==> src/rtl/lfsr_msg_encrypter.sv <==
//
// lfsr_msg_encrypter
// ------------------
// Transmitter half of the LFSR message cipher. The engine reads three
// configuration bytes and a plaintext message from a shared single-port data
// memory. It writes N_CHARS ciphertext bytes back to that memory.
//
// Each ciphertext byte is built like this:
//   - p is 0x20 (ASCII space) for the first `pre` characters, which form the
//     preamble. After that, p is message byte i-pre.
//   - c[6:0] = (p - 0x20)[6:0] ^ lfsr
//   - c[7]   = even parity of c[6:0] when the parity build is selected,
//              and 0 otherwise.
//   - lfsr then advances as a Fibonacci LFSR:
//     lfsr <= {lfsr[5:0], ^(lfsr & taps)}
//
// Memory map (default parameters):
//   CFG_BASE+0 : pre_length. The low nibble is clamped to PRE_MIN..PRE_MAX.
//   CFG_BASE+1 : taps [6:0]
//   CFG_BASE+2 : LFSR seed [6:0]. A seed of 0 is replaced by 7'h01.
//   CT_BASE+i  : ciphertext byte i
//
// Build option:
//   LFSR_ENC_PARITY_EN - when defined, c[7] carries even parity over c[6:0].
//                        When undefined, c[7] is 0 and no parity tree exists.
//
// Ports:
//   clk          in   single clock; every flop updates on its rising edge
//   init_n       in   asynchronous active-low reset
//   req          in   launch request; only a rising edge (req=1, req_q=0)
//                     starts a run, and only from IDLE or DONE
//   ack          out  registered; high while the engine sits in DONE
//   mem_addr     out  data-memory address (combinational from state)
//   mem_rd_data  in   registered read data, valid the cycle after mem_addr
//   mem_wr_en    out  write strobe, high only in ENC_WR
//   mem_wr_data  out  write data, non-zero only in ENC_WR
//
// Handshake: the memory bus has no ready/valid pair. A read address is
// presented for one cycle and its data is consumed in the following cycle.
// A write is presented for one cycle with mem_wr_en=1, and the memory
// captures it on the next rising edge. req/ack is a level handshake in which
// only the rising edge of req is meaningful.

module lfsr_msg_encrypter #(
    parameter int CFG_BASE = 61,
    parameter int CT_BASE  = 64,
    parameter int N_CHARS  = 64,
    parameter int PRE_MIN  = 10,
    parameter int PRE_MAX  = 15
) (
    input  logic       clk,
    input  logic       init_n,
    input  logic       req,
    output logic       ack,
    output logic [7:0] mem_addr,
    input  logic [7:0] mem_rd_data,
    output logic       mem_wr_en,
    output logic [7:0] mem_wr_data
);

    // ------------------------------------------------------------------
    // Constants
    // ------------------------------------------------------------------
    localparam logic [7:0] CFG_ADDR_PRE  = 8'(CFG_BASE);
    localparam logic [7:0] CFG_ADDR_TAPS = 8'(CFG_BASE + 1);
    localparam logic [7:0] CFG_ADDR_SEED = 8'(CFG_BASE + 2);
    localparam logic [7:0] CT_ADDR_BASE  = 8'(CT_BASE);
    localparam logic [6:0] LAST_CHAR     = 7'(N_CHARS - 1);

    // The clamp compares at 8 bits so that PRE_MAX=15 is still a real
    // comparison against the zero-extended nibble.
    localparam logic [7:0] PRE_MIN_W = 8'(PRE_MIN);
    localparam logic [7:0] PRE_MAX_W = 8'(PRE_MAX);
    localparam logic [3:0] PRE_MIN_N = 4'(PRE_MIN);
    localparam logic [3:0] PRE_MAX_N = 4'(PRE_MAX);

    localparam logic [6:0] SPACE_7 = 7'h20;

    // ------------------------------------------------------------------
    // State
    // ------------------------------------------------------------------
    typedef enum logic [2:0] {
        IDLE   = 3'd0,
        CFG0   = 3'd1,
        CFG1   = 3'd2,
        CFG2   = 3'd3,
        CFG3   = 3'd4,
        ENC_RD = 3'd5,
        ENC_WR = 3'd6,
        DONE   = 3'd7
    } state_t;

    state_t     state_q, state_d;
    logic       req_q,   req_d;
    logic       ack_q,   ack_d;
    logic [3:0] pre_q,   pre_d;
    logic [6:0] taps_q,  taps_d;
    logic [6:0] lfsr_q,  lfsr_d;
    logic [6:0] i_q,     i_d;

    // ------------------------------------------------------------------
    // Datapath helpers
    // ------------------------------------------------------------------
    logic       req_rise;
    logic [7:0] pre_raw;
    logic [3:0] pre_clamped;
    logic [6:0] seed_fixed;
    logic       in_preamble;
    logic [6:0] plain_7;
    logic [6:0] cipher_7;
    logic       cipher_msb;
    logic       lfsr_fb;
    logic [7:0] rd_addr;
    logic [7:0] wr_addr;

    // Bit 7 of the read data never feeds the cipher. The 7-bit subtract
    // below already equals the low 7 bits of the 8-bit subtract.
    logic       unused_rd_msb;
    assign unused_rd_msb = mem_rd_data[7];

    assign req_rise = req & ~req_q;

    always_comb begin
        pre_raw     = {4'b0000, mem_rd_data[3:0]};
        pre_clamped = mem_rd_data[3:0];
        if (pre_raw < PRE_MIN_W) begin
            pre_clamped = PRE_MIN_N;
        end else if (pre_raw > PRE_MAX_W) begin
            pre_clamped = PRE_MAX_N;
        end
    end

    // An all-zero LFSR would lock up, so a zero seed is replaced by 1.
    assign seed_fixed = (mem_rd_data[6:0] == 7'h00) ? 7'h01 : mem_rd_data[6:0];

    assign in_preamble = (i_q < {3'b000, pre_q});

    // The read address is only meaningful once i >= pre. In the preamble it
    // wraps, and the data it returns is ignored.
    assign rd_addr = {1'b0, i_q} - {4'b0000, pre_q};
    assign wr_addr = CT_ADDR_BASE + {1'b0, i_q};

    always_comb begin
        plain_7  = in_preamble ? SPACE_7 : mem_rd_data[6:0];
        cipher_7 = (plain_7 - SPACE_7) ^ lfsr_q;
`ifdef LFSR_ENC_PARITY_EN
        cipher_msb = ^cipher_7;
`else
        cipher_msb = 1'b0;
`endif
    end

    assign lfsr_fb = ^(lfsr_q & taps_q);

    // ------------------------------------------------------------------
    // Process 1: state and datapath registers
    // ------------------------------------------------------------------
    always_ff @(posedge clk or negedge init_n) begin
        if (!init_n) begin
            state_q <= IDLE;
            req_q   <= 1'b0;
            ack_q   <= 1'b0;
            pre_q   <= 4'h0;
            taps_q  <= 7'h00;
            lfsr_q  <= 7'h00;
            i_q     <= 7'h00;
        end else begin
            state_q <= state_d;
            req_q   <= req_d;
            ack_q   <= ack_d;
            pre_q   <= pre_d;
            taps_q  <= taps_d;
            lfsr_q  <= lfsr_d;
            i_q     <= i_d;
        end
    end

    // ------------------------------------------------------------------
    // Process 2: next state and datapath next values
    // ------------------------------------------------------------------
    always_comb begin
        state_d = state_q;
        req_d   = req;
        pre_d   = pre_q;
        taps_d  = taps_q;
        lfsr_d  = lfsr_q;
        i_d     = i_q;

        unique case (state_q)
            IDLE: begin
                if (req_rise) state_d = CFG0;
            end
            CFG0: begin
                state_d = CFG1;
            end
            CFG1: begin
                pre_d   = pre_clamped;
                state_d = CFG2;
            end
            CFG2: begin
                taps_d  = mem_rd_data[6:0];
                state_d = CFG3;
            end
            CFG3: begin
                lfsr_d  = seed_fixed;
                i_d     = 7'h00;
                state_d = ENC_RD;
            end
            ENC_RD: begin
                state_d = ENC_WR;
            end
            ENC_WR: begin
                lfsr_d  = {lfsr_q[5:0], lfsr_fb};
                i_d     = i_q + 7'h01;
                state_d = (i_q == LAST_CHAR) ? DONE : ENC_RD;
            end
            DONE: begin
                if (req_rise) state_d = CFG0;
            end
            default: begin
                state_d = IDLE;
            end
        endcase

        // ack is registered from the next state. It therefore rises on the
        // same edge that enters DONE and falls on the edge that leaves it.
        ack_d = (state_d == DONE);
    end

    // ------------------------------------------------------------------
    // Process 3: outputs
    // ------------------------------------------------------------------
    always_comb begin
        mem_addr    = 8'h00;
        mem_wr_en   = 1'b0;
        mem_wr_data = 8'h00;

        unique case (state_q)
            CFG0:    mem_addr = CFG_ADDR_PRE;
            CFG1:    mem_addr = CFG_ADDR_TAPS;
            CFG2:    mem_addr = CFG_ADDR_SEED;
            ENC_RD:  mem_addr = rd_addr;
            ENC_WR: begin
                mem_addr    = wr_addr;
                mem_wr_en   = 1'b1;
                mem_wr_data = {cipher_msb, cipher_7};
            end
            default: mem_addr = 8'h00;
        endcase
    end

    assign ack = ack_q;

`ifndef SYNTHESIS
    // The message area below CT_BASE must never be overwritten.
    wr_addr_in_ct_area: assert property (
        @(posedge clk) disable iff (!init_n)
        mem_wr_en |-> (mem_addr >= CT_ADDR_BASE)
    );

    // ack and a write strobe can never coexist.
    ack_excludes_write: assert property (
        @(posedge clk) disable iff (!init_n)
        ack |-> !mem_wr_en
    );
`endif

endmodule

==> config.mk <==
export PLATFORM = ihp-sg13g2
export DESIGN_NAME = lfsr_msg_encrypter
export DESIGN_NICKNAME = d
export VERILOG_FILES = /design/src/rtl/lfsr_msg_encrypter.sv
export SDC_FILE = /design/constraint.sdc
export NUM_CORES = 1
export LEC_CHECK = 0
export CAP_MARGIN = 20
export CORE_ASPECT_RATIO = 1.1
export CORE_MARGIN = 22
export CORE_UTILIZATION = 40
export CTS_BUF_LIST = sg13g2_buf_8
export CTS_CLUSTER_SIZE = 4
export DETAILED_ROUTE_END_ITERATION = 10
export DONT_BUFFER_PORTS = 1
export GPL_ROUTABILITY_DRIVEN = 0
export PLACE_DENSITY = 0.65
export SYNTH_ARGS = -nofsm -noshare
export SYNTH_HDL_FRONTEND = slang
export SYNTH_SLANG_ARGS = --single-unit
==> constraint.sdc <==
create_clock -name clk -period 1.2 [get_ports clk]
set_input_delay 0.18 -clock clk [delete_from_list [all_inputs] [get_ports clk]]
set_output_delay 0.18 -clock clk [all_outputs]
set_load 0.02 [all_outputs]
==> results.yml, run 1 <==
global_routing:
  grt_first_pass_wirelength_mm: 11.4
  antenna_found_initial: 0
  grt_max_degree: 31
  grt_overflow_total: 0
  grt_pass1_vias: 1810
  track_usage_pct: 5.49
sta:
  rsz0062_at_grt: "true"
  drv_fanout: 0
  skew_ps: 4.79
  fmax_mhz: 657
  slew_violations: 0
  worst_slew_pin_slew_ps: 290
  slew_headroom_pct: 88.4
  fin_crit_ps: 1520
  fin_setup_tns_ps: -3140
  hold_viol: 0
  whs_ps: 38.8
  setup_viol: 13
  setup_slack_ps: -321
  finalCritPeriodShare_pct: 127
floorplan:
  die_w_um: 135
  taps: 0
  fp.coreArea_um2: 8870
  initial_core_util_pct: 40.9
  io_pins: 29
  die_area_um2: 19400
  rows: 26
  dieHeight_um: 144
hold_path:
  min_to: "req_q$_DFF_PN0_"
  hold_path_depth: 0
  hold_path.class: "input pin to flop"
  min-delay-start: "req"
finish:
  fin_cells: 313
  synthToLayoutAreaGrowth_pct: 19.0
  final_util_pct: 48.6
  layout_common_cells: "45 x buf_1, 37 x o21ai_1, 31 x inv_1"
  finish.instance_area_um2: 4310
  diodes: 0
  drive_gt1_share_pct: 16.9
  nets: 319
  mostFrequentLayoutCell: "buf_1"
placement:
  portBuffers: 0
  hpwlAfterDp_mm: 5.46
  place_area_um2: 3950
  place_inst: 293
power_and_ir_drop:
  internal_power_mw: 3.93
  power_switching_mw: 2.16
  swShare_pct: 35.5
  leakagePower_nw: 304
  comb_power_share_pct: 49.1
  ir_worst_vdd_mv: 11.9
  p_seq_share_pct: 36.4
  pwr-share-clk_pct: 14.5
  powerDensity_nw_per_um2: 1410
cts:
  cts_tree: "built"
  clkTransAtPathRegs_ps: 30
  clock_latency_ps: 170
  cts_inserted_buffers: 9
  cts_sinks: 30
  root_buffer: "buf_8"
  ctsHtreeMaxLevel: 3
  clock_path_buffers: 2
logic_synthesis:
  synth_top_area_cell: "dfrbpq_1"
  yosys_warnings: 1
  synth.avg_cell_area_um2: 14.6
  synthesis.nets: 259
  synth.area.top_cells: "dfrbpq_1 41%, o21ai_1 9.3%, nand2_1 5.4%"
  synth_top_area_share_pct: 40.6
  ys_seq_area_share_pct: 40.6
  synthCells: 248
  synth_seq_cells: 30
  yosysUniqueCellTypes: 34
  syn_area_um2: 3620
critical_path:
  crit_fanout: 4
  crit_required_ps: 1020
  crit_type: "flop to primary output"
  r2r_cells: 8
  critPathArrivalTime_ps: 1340
  critPathCaptureType: "primary output"
  r2r_slack_ps: 80
  r2r_end: "i_q[6]$_DFFE_PN0P_"
  r2r_start: "i_q[2]$_DFFE_PN0P_"
  cp-start-kind: "flop"
routing:
  num_vias: 1858
  wl_mm: 7.32
  drtIter0Drc: 69
  ant_nets: 0
  vias_per_cell: 5.94
  wl_per_cell_um: 23.4
  drc: 0
  dr.pass1.iters: 4
run:
  drv_cap: 0
status:
  violations: "negative setup slack"
  outcome: "finished with violations"
flip-flops by register name, summed over array words and instances, names as in the netlist:
register	flops
taps_q	7
i_q	7
pre_q	4
ack	1
lfsr_q	7
req_q	1
state_q	3
synth_stat cells (all sizes together):
cell type / number
nand3b: 4
or4: 1
and2: 5
or2: 1
buf: 12
nand3: 6
mux2: 10
nand2b: 6
o21ai: 37
dfrbpq: 30
nor2: 14
a221oi: 2
and3: 1
nor4: 1
and4: 2
nor3: 5
a21o: 4
or3: 4
inv: 25
nor2b: 7
a22oi: 9
xor2: 5
tielo: 1
nand2: 28
xnor2: 10
a21oi: 17
nand4: 1
area by class of cell:
type | instances | area (µm²)
Fill cell | 556 | 4560
Sequential cell | 30 | 1480
Tie cell | 1 | 7.26
Clock inverter | 7 | 38.1
Inverter | 25 | 138
Clock buffer | 9 | 212
Multi-Input combinational cell | 180 | 1920
Timing Repair Buffer | 61 | 517
power groups by stage:
| stage | clock [mW] | combinational [mW] | sequential (mW) |
|---|---|---|---|
| after global routing | 0.953 | 3.29 | 2.26 |
| after CTS | 0.903 | 2.90 | 2.21 |
| after global placement | 0 | 2.69 | 2.21 |
| final | 0.884 | 2.99 | 2.22 |
| after detailed placement | 0 | 2.74 | 2.22 |
| after floorplan | 0 | 2.10 | 2.15 |
kinds of logic after synthesis:
family | count (synthesis) | synth area share, %
buffers and inverters | 37 | 8.06
xor gates and xnor gates | 15 | 6.01
and+or+nand+nor | 86 | 21.7
DFF | 30 | 40.6
other | 1 | 0.200
muxes | 10 | 5.01
AOI/OAI and AO/OA | 69 | 18.4
timing repair:
action	4_1_cts	5_1_grt
setup endpoints to repair	16	17
gates resized for setup	9	13
pin swaps	13	8
hold buffers	0	0
setup buffers	7	1
metal layers:
layer | wire [µm] | up-vias | track usage (%) | share of wire, %
Metal5 | 0 | - | 0 | 0
Metal2 | 4290 | 835 | 15.1 | 59
Metal4 | 118 | 0 | 0 | 1.6
Metal3 | 2910 | 31 | 7.86 | 40
Metal1 | - | 992 | - | -
how the worst max path moves through the flow:
stage	from	endpoint	slack, ps	cells after the start
global route	pre_q[1]$_DFFE_PN0P_	mem_addr[4]	-410	9
detailed placement	pre_q[1]$_DFFE_PN0P_	mem_addr[4]	-180	8
floorplan	i_q[0]$_DFFE_PN0P_	mem_addr[7]	-60	8
finish	pre_q[1]$_DFFE_PN0P_	mem_addr[4]	-320	9
CTS	pre_q[1]$_DFFE_PN0P_	mem_addr[4]	-340	8
global placement	pre_q[1]$_DFFE_PN0P_	mem_addr[4]	-130	8
per-stage QoR:
stage	setup WS [ps]	power [mW]
after floorplan	-61.3	4.25
after global placement	-126	4.90
after detailed placement	-181	4.96
after CTS	-341	6.01
after global routing	-411	6.50
final	-321	6.09
worst max-delay path, cell delays in order (launching register included):
cell and delay [ps]:
dfrbpq_2 190, buf_1 80, and2_1 80, o21ai_1 90, and4_2 230, buf_8 90
nor2_2 30, a21o_1 100, a221oi_1 150, buf_2 140
(Power assumes the default switching activity.)
==> inputs of run 2 (changes only) <==
--- a/config.mk
+++ b/config.mk
@@ -14,7 +14,8 @@
 export DETAILED_ROUTE_END_ITERATION = 10
 export DONT_BUFFER_PORTS = 1
 export GPL_ROUTABILITY_DRIVEN = 0
-export PLACE_DENSITY = 0.65
+export PLACE_DENSITY = 0.57
 export SYNTH_ARGS = -nofsm -noshare
 export SYNTH_HDL_FRONTEND = slang
 export SYNTH_SLANG_ARGS = --single-unit
+export TNS_END_PERCENT = 30
==> run 2 against run 1 <==
Net effect: the run still ends with negative setup slack unresolved; clock skew fell by 1.7 ps; combinational power fell by 5%; via count decreased by 3.6%; critical path type unchanged; first-iteration DRC count increased by 45%.
==> results.yml, run 2 (synthesis gave the netlist of run 1 again) <==
sta:
  whs_ps: 39.7
  fin_setup_tns_ps: -2450
  worst_slew_pin_slew_ps: 295
  slew_violations: 0
  hold_viol: 0
  setup_slack_ps: -234
  finalCritPeriodShare_pct: 119
  fmax_mhz: 697
  drv_fanout: 0
  slew_headroom_pct: 88.3
  fin_crit_ps: 1430
  skew_ps: 3.08
  rsz0062_at_grt: "true"
  setup_viol: 14
routing:
  wl_per_cell_um: 23.7
  vias_per_cell: 5.89
  drtIter0Drc: 100
  wl_mm: 7.20
  wl_metal2_mm: 3.92
  dr.pass1.iters: 4
  drc: 0
  ant_nets: 0
  metal3WireLength_mm: 3.12
  metal4_length_um: 162
  num_vias: 1792
global_routing:
  antenna_found_initial: 0
  grt_max_degree: 31
  grt_first_pass_wirelength_mm: 11.7
  grt_pass1_vias: 1872
  grt_overflow_total: 0
  track_usage_pct: 5.51
hold_path:
  hold_path_depth: 0
  hold_path.class: "input pin to flop"
finish:
  reg.largest.list: "i_q (7), lfsr_q (7), taps_q (7)"
  finish.instance_area_um2: 4230
  nets: 311
  nFillCells: 561
  drive_gt1_share_pct: 18.4
  mostFrequentLayoutCell: "o21ai_1"
  synthToLayoutAreaGrowth_pct: 16.8
  fin_cells: 304
  layout_common_cells: "37 x o21ai_1, 36 x buf_1, 30 x inv_1"
  diodes: 0
status:
  violations: "negative setup slack"
  outcome: "finished with violations"
power_and_ir_drop:
  powerDensity_nw_per_um2: 1400
  ir_worst_vdd_mv: 13.6
  leakagePower_nw: 307
cts:
  clock_path_buffers: 2
  ctsHtreeMaxLevel: 3
  cts_inserted_buffers: 9
  clkTransAtPathRegs_ps: 30
  clock_latency_ps: 170
  cts-hold-fix-buffers: 0
  root_buffer: "buf_8"
  cts_tree: "built"
  cts_sinks: 30
critical_path:
  worst-path-stages: 7
  crit_required_ps: 1020
  crit_type: "flop to primary output"
  r2r_slack_ps: 20
  crit_fanout: 7
  critPathArrivalTime_ps: 1250
  path_cells: "nor2b_2 > a221oi_1 > and4_2 > nor4_2 > buf_4 > o21ai_1 > a21oi_2"
  critPathSlowestCell: "dfrbpq_2"
  path_delay_family: "simple AND/OR/NAND/NOR gates"
  cp_slowest_stage_delay_ps: 180
  path_buf_inv: 1
  r2r_cells: 8
  cp-start-kind: "flop"
  critPathCaptureType: "primary output"
placement:
  post-place-ws_ps: -78.6
  hpwlAfterDp_mm: 5.51
  place_area_um2: 3920
  portBuffers: 0
  place_inst: 285
floorplan:
  initial_core_util_pct: 40.9
  fp.coreArea_um2: 8870
  rows: 26
  die_w_um: 135
  io_pins: 29
  taps: 0
  die_area_um2: 19400
  dieHeight_um: 144
run:
  drv_cap: 0
run 2: cell types whose count changed in the layout (fill, tap and decap cells not counted), sizes merged:
| cell | before | now |
|---|---|---|
| inv | 32 | 31 |
| buf | 70 | 62 |
run 2: cell type report:
type	instances	area, µm²	share of cell area [%]
clock inverter	6	32.7	0.772
sequential	30	1480	35.0
clock buffer	9	212	5.02
timing repair buffer	53	441	10.4
multi-input combinational	180	1920	45.3
tie	1	7.26	0.171
inverter	25	138	3.26
run 2: layer usage:
metal,GRT usage [%],vias up,part of all wire [%]
Metal1,-,981,-
Metal2,14.0,787,54
Metal3,8.72,24,43
Metal4,0,0,2.2
Metal5,0,-,0
run 2: final timing paths:
path,to,start
setup / recovery,mem_wr_data[2],pre_q[0]$_DFFE_PN0P_
hold / removal,req_q$_DFF_PN0_,req
setup reg to reg,i_q[6]$_DFFE_PN0P_,i_q[2]$_DFFE_PN0P_
hold reg to reg,lfsr_q[6]$_DFFE_PN0P_,lfsr_q[6]$_DFFE_PN0P_
max in group asynchronous,lfsr_q[0]$_DFFE_PN0P_,init_n
min in group asynchronous,i_q[5]$_DFFE_PN0P_,init_n
run 2: report_power, final:
part	switching, mW	internal, mW	total, mW
clock	0.308	0.564	0.872
sequential	0.224	1.98	2.20
combinational	1.57	1.29	2.85
run 2: timing repair:
| item | 4_1_cts | 5_1_grt |
|---|---|---|
| setup buffers | 3 | 2 |
| pin swaps | 11 | 7 |
| resized for setup | 5 | 13 |
| endpoints found under the setup margin | 16 | 24 |
run 2: metrics by stage:
stage	total power, mW	util (%)
2_1_floorplan	4.23	-
3_3_place_gp	4.97	44.2
3_5_place_dp	5.01	44.2
4_1_cts	5.94	47.3
5_1_grt	6.35	47.7
6_report	5.93	47.7
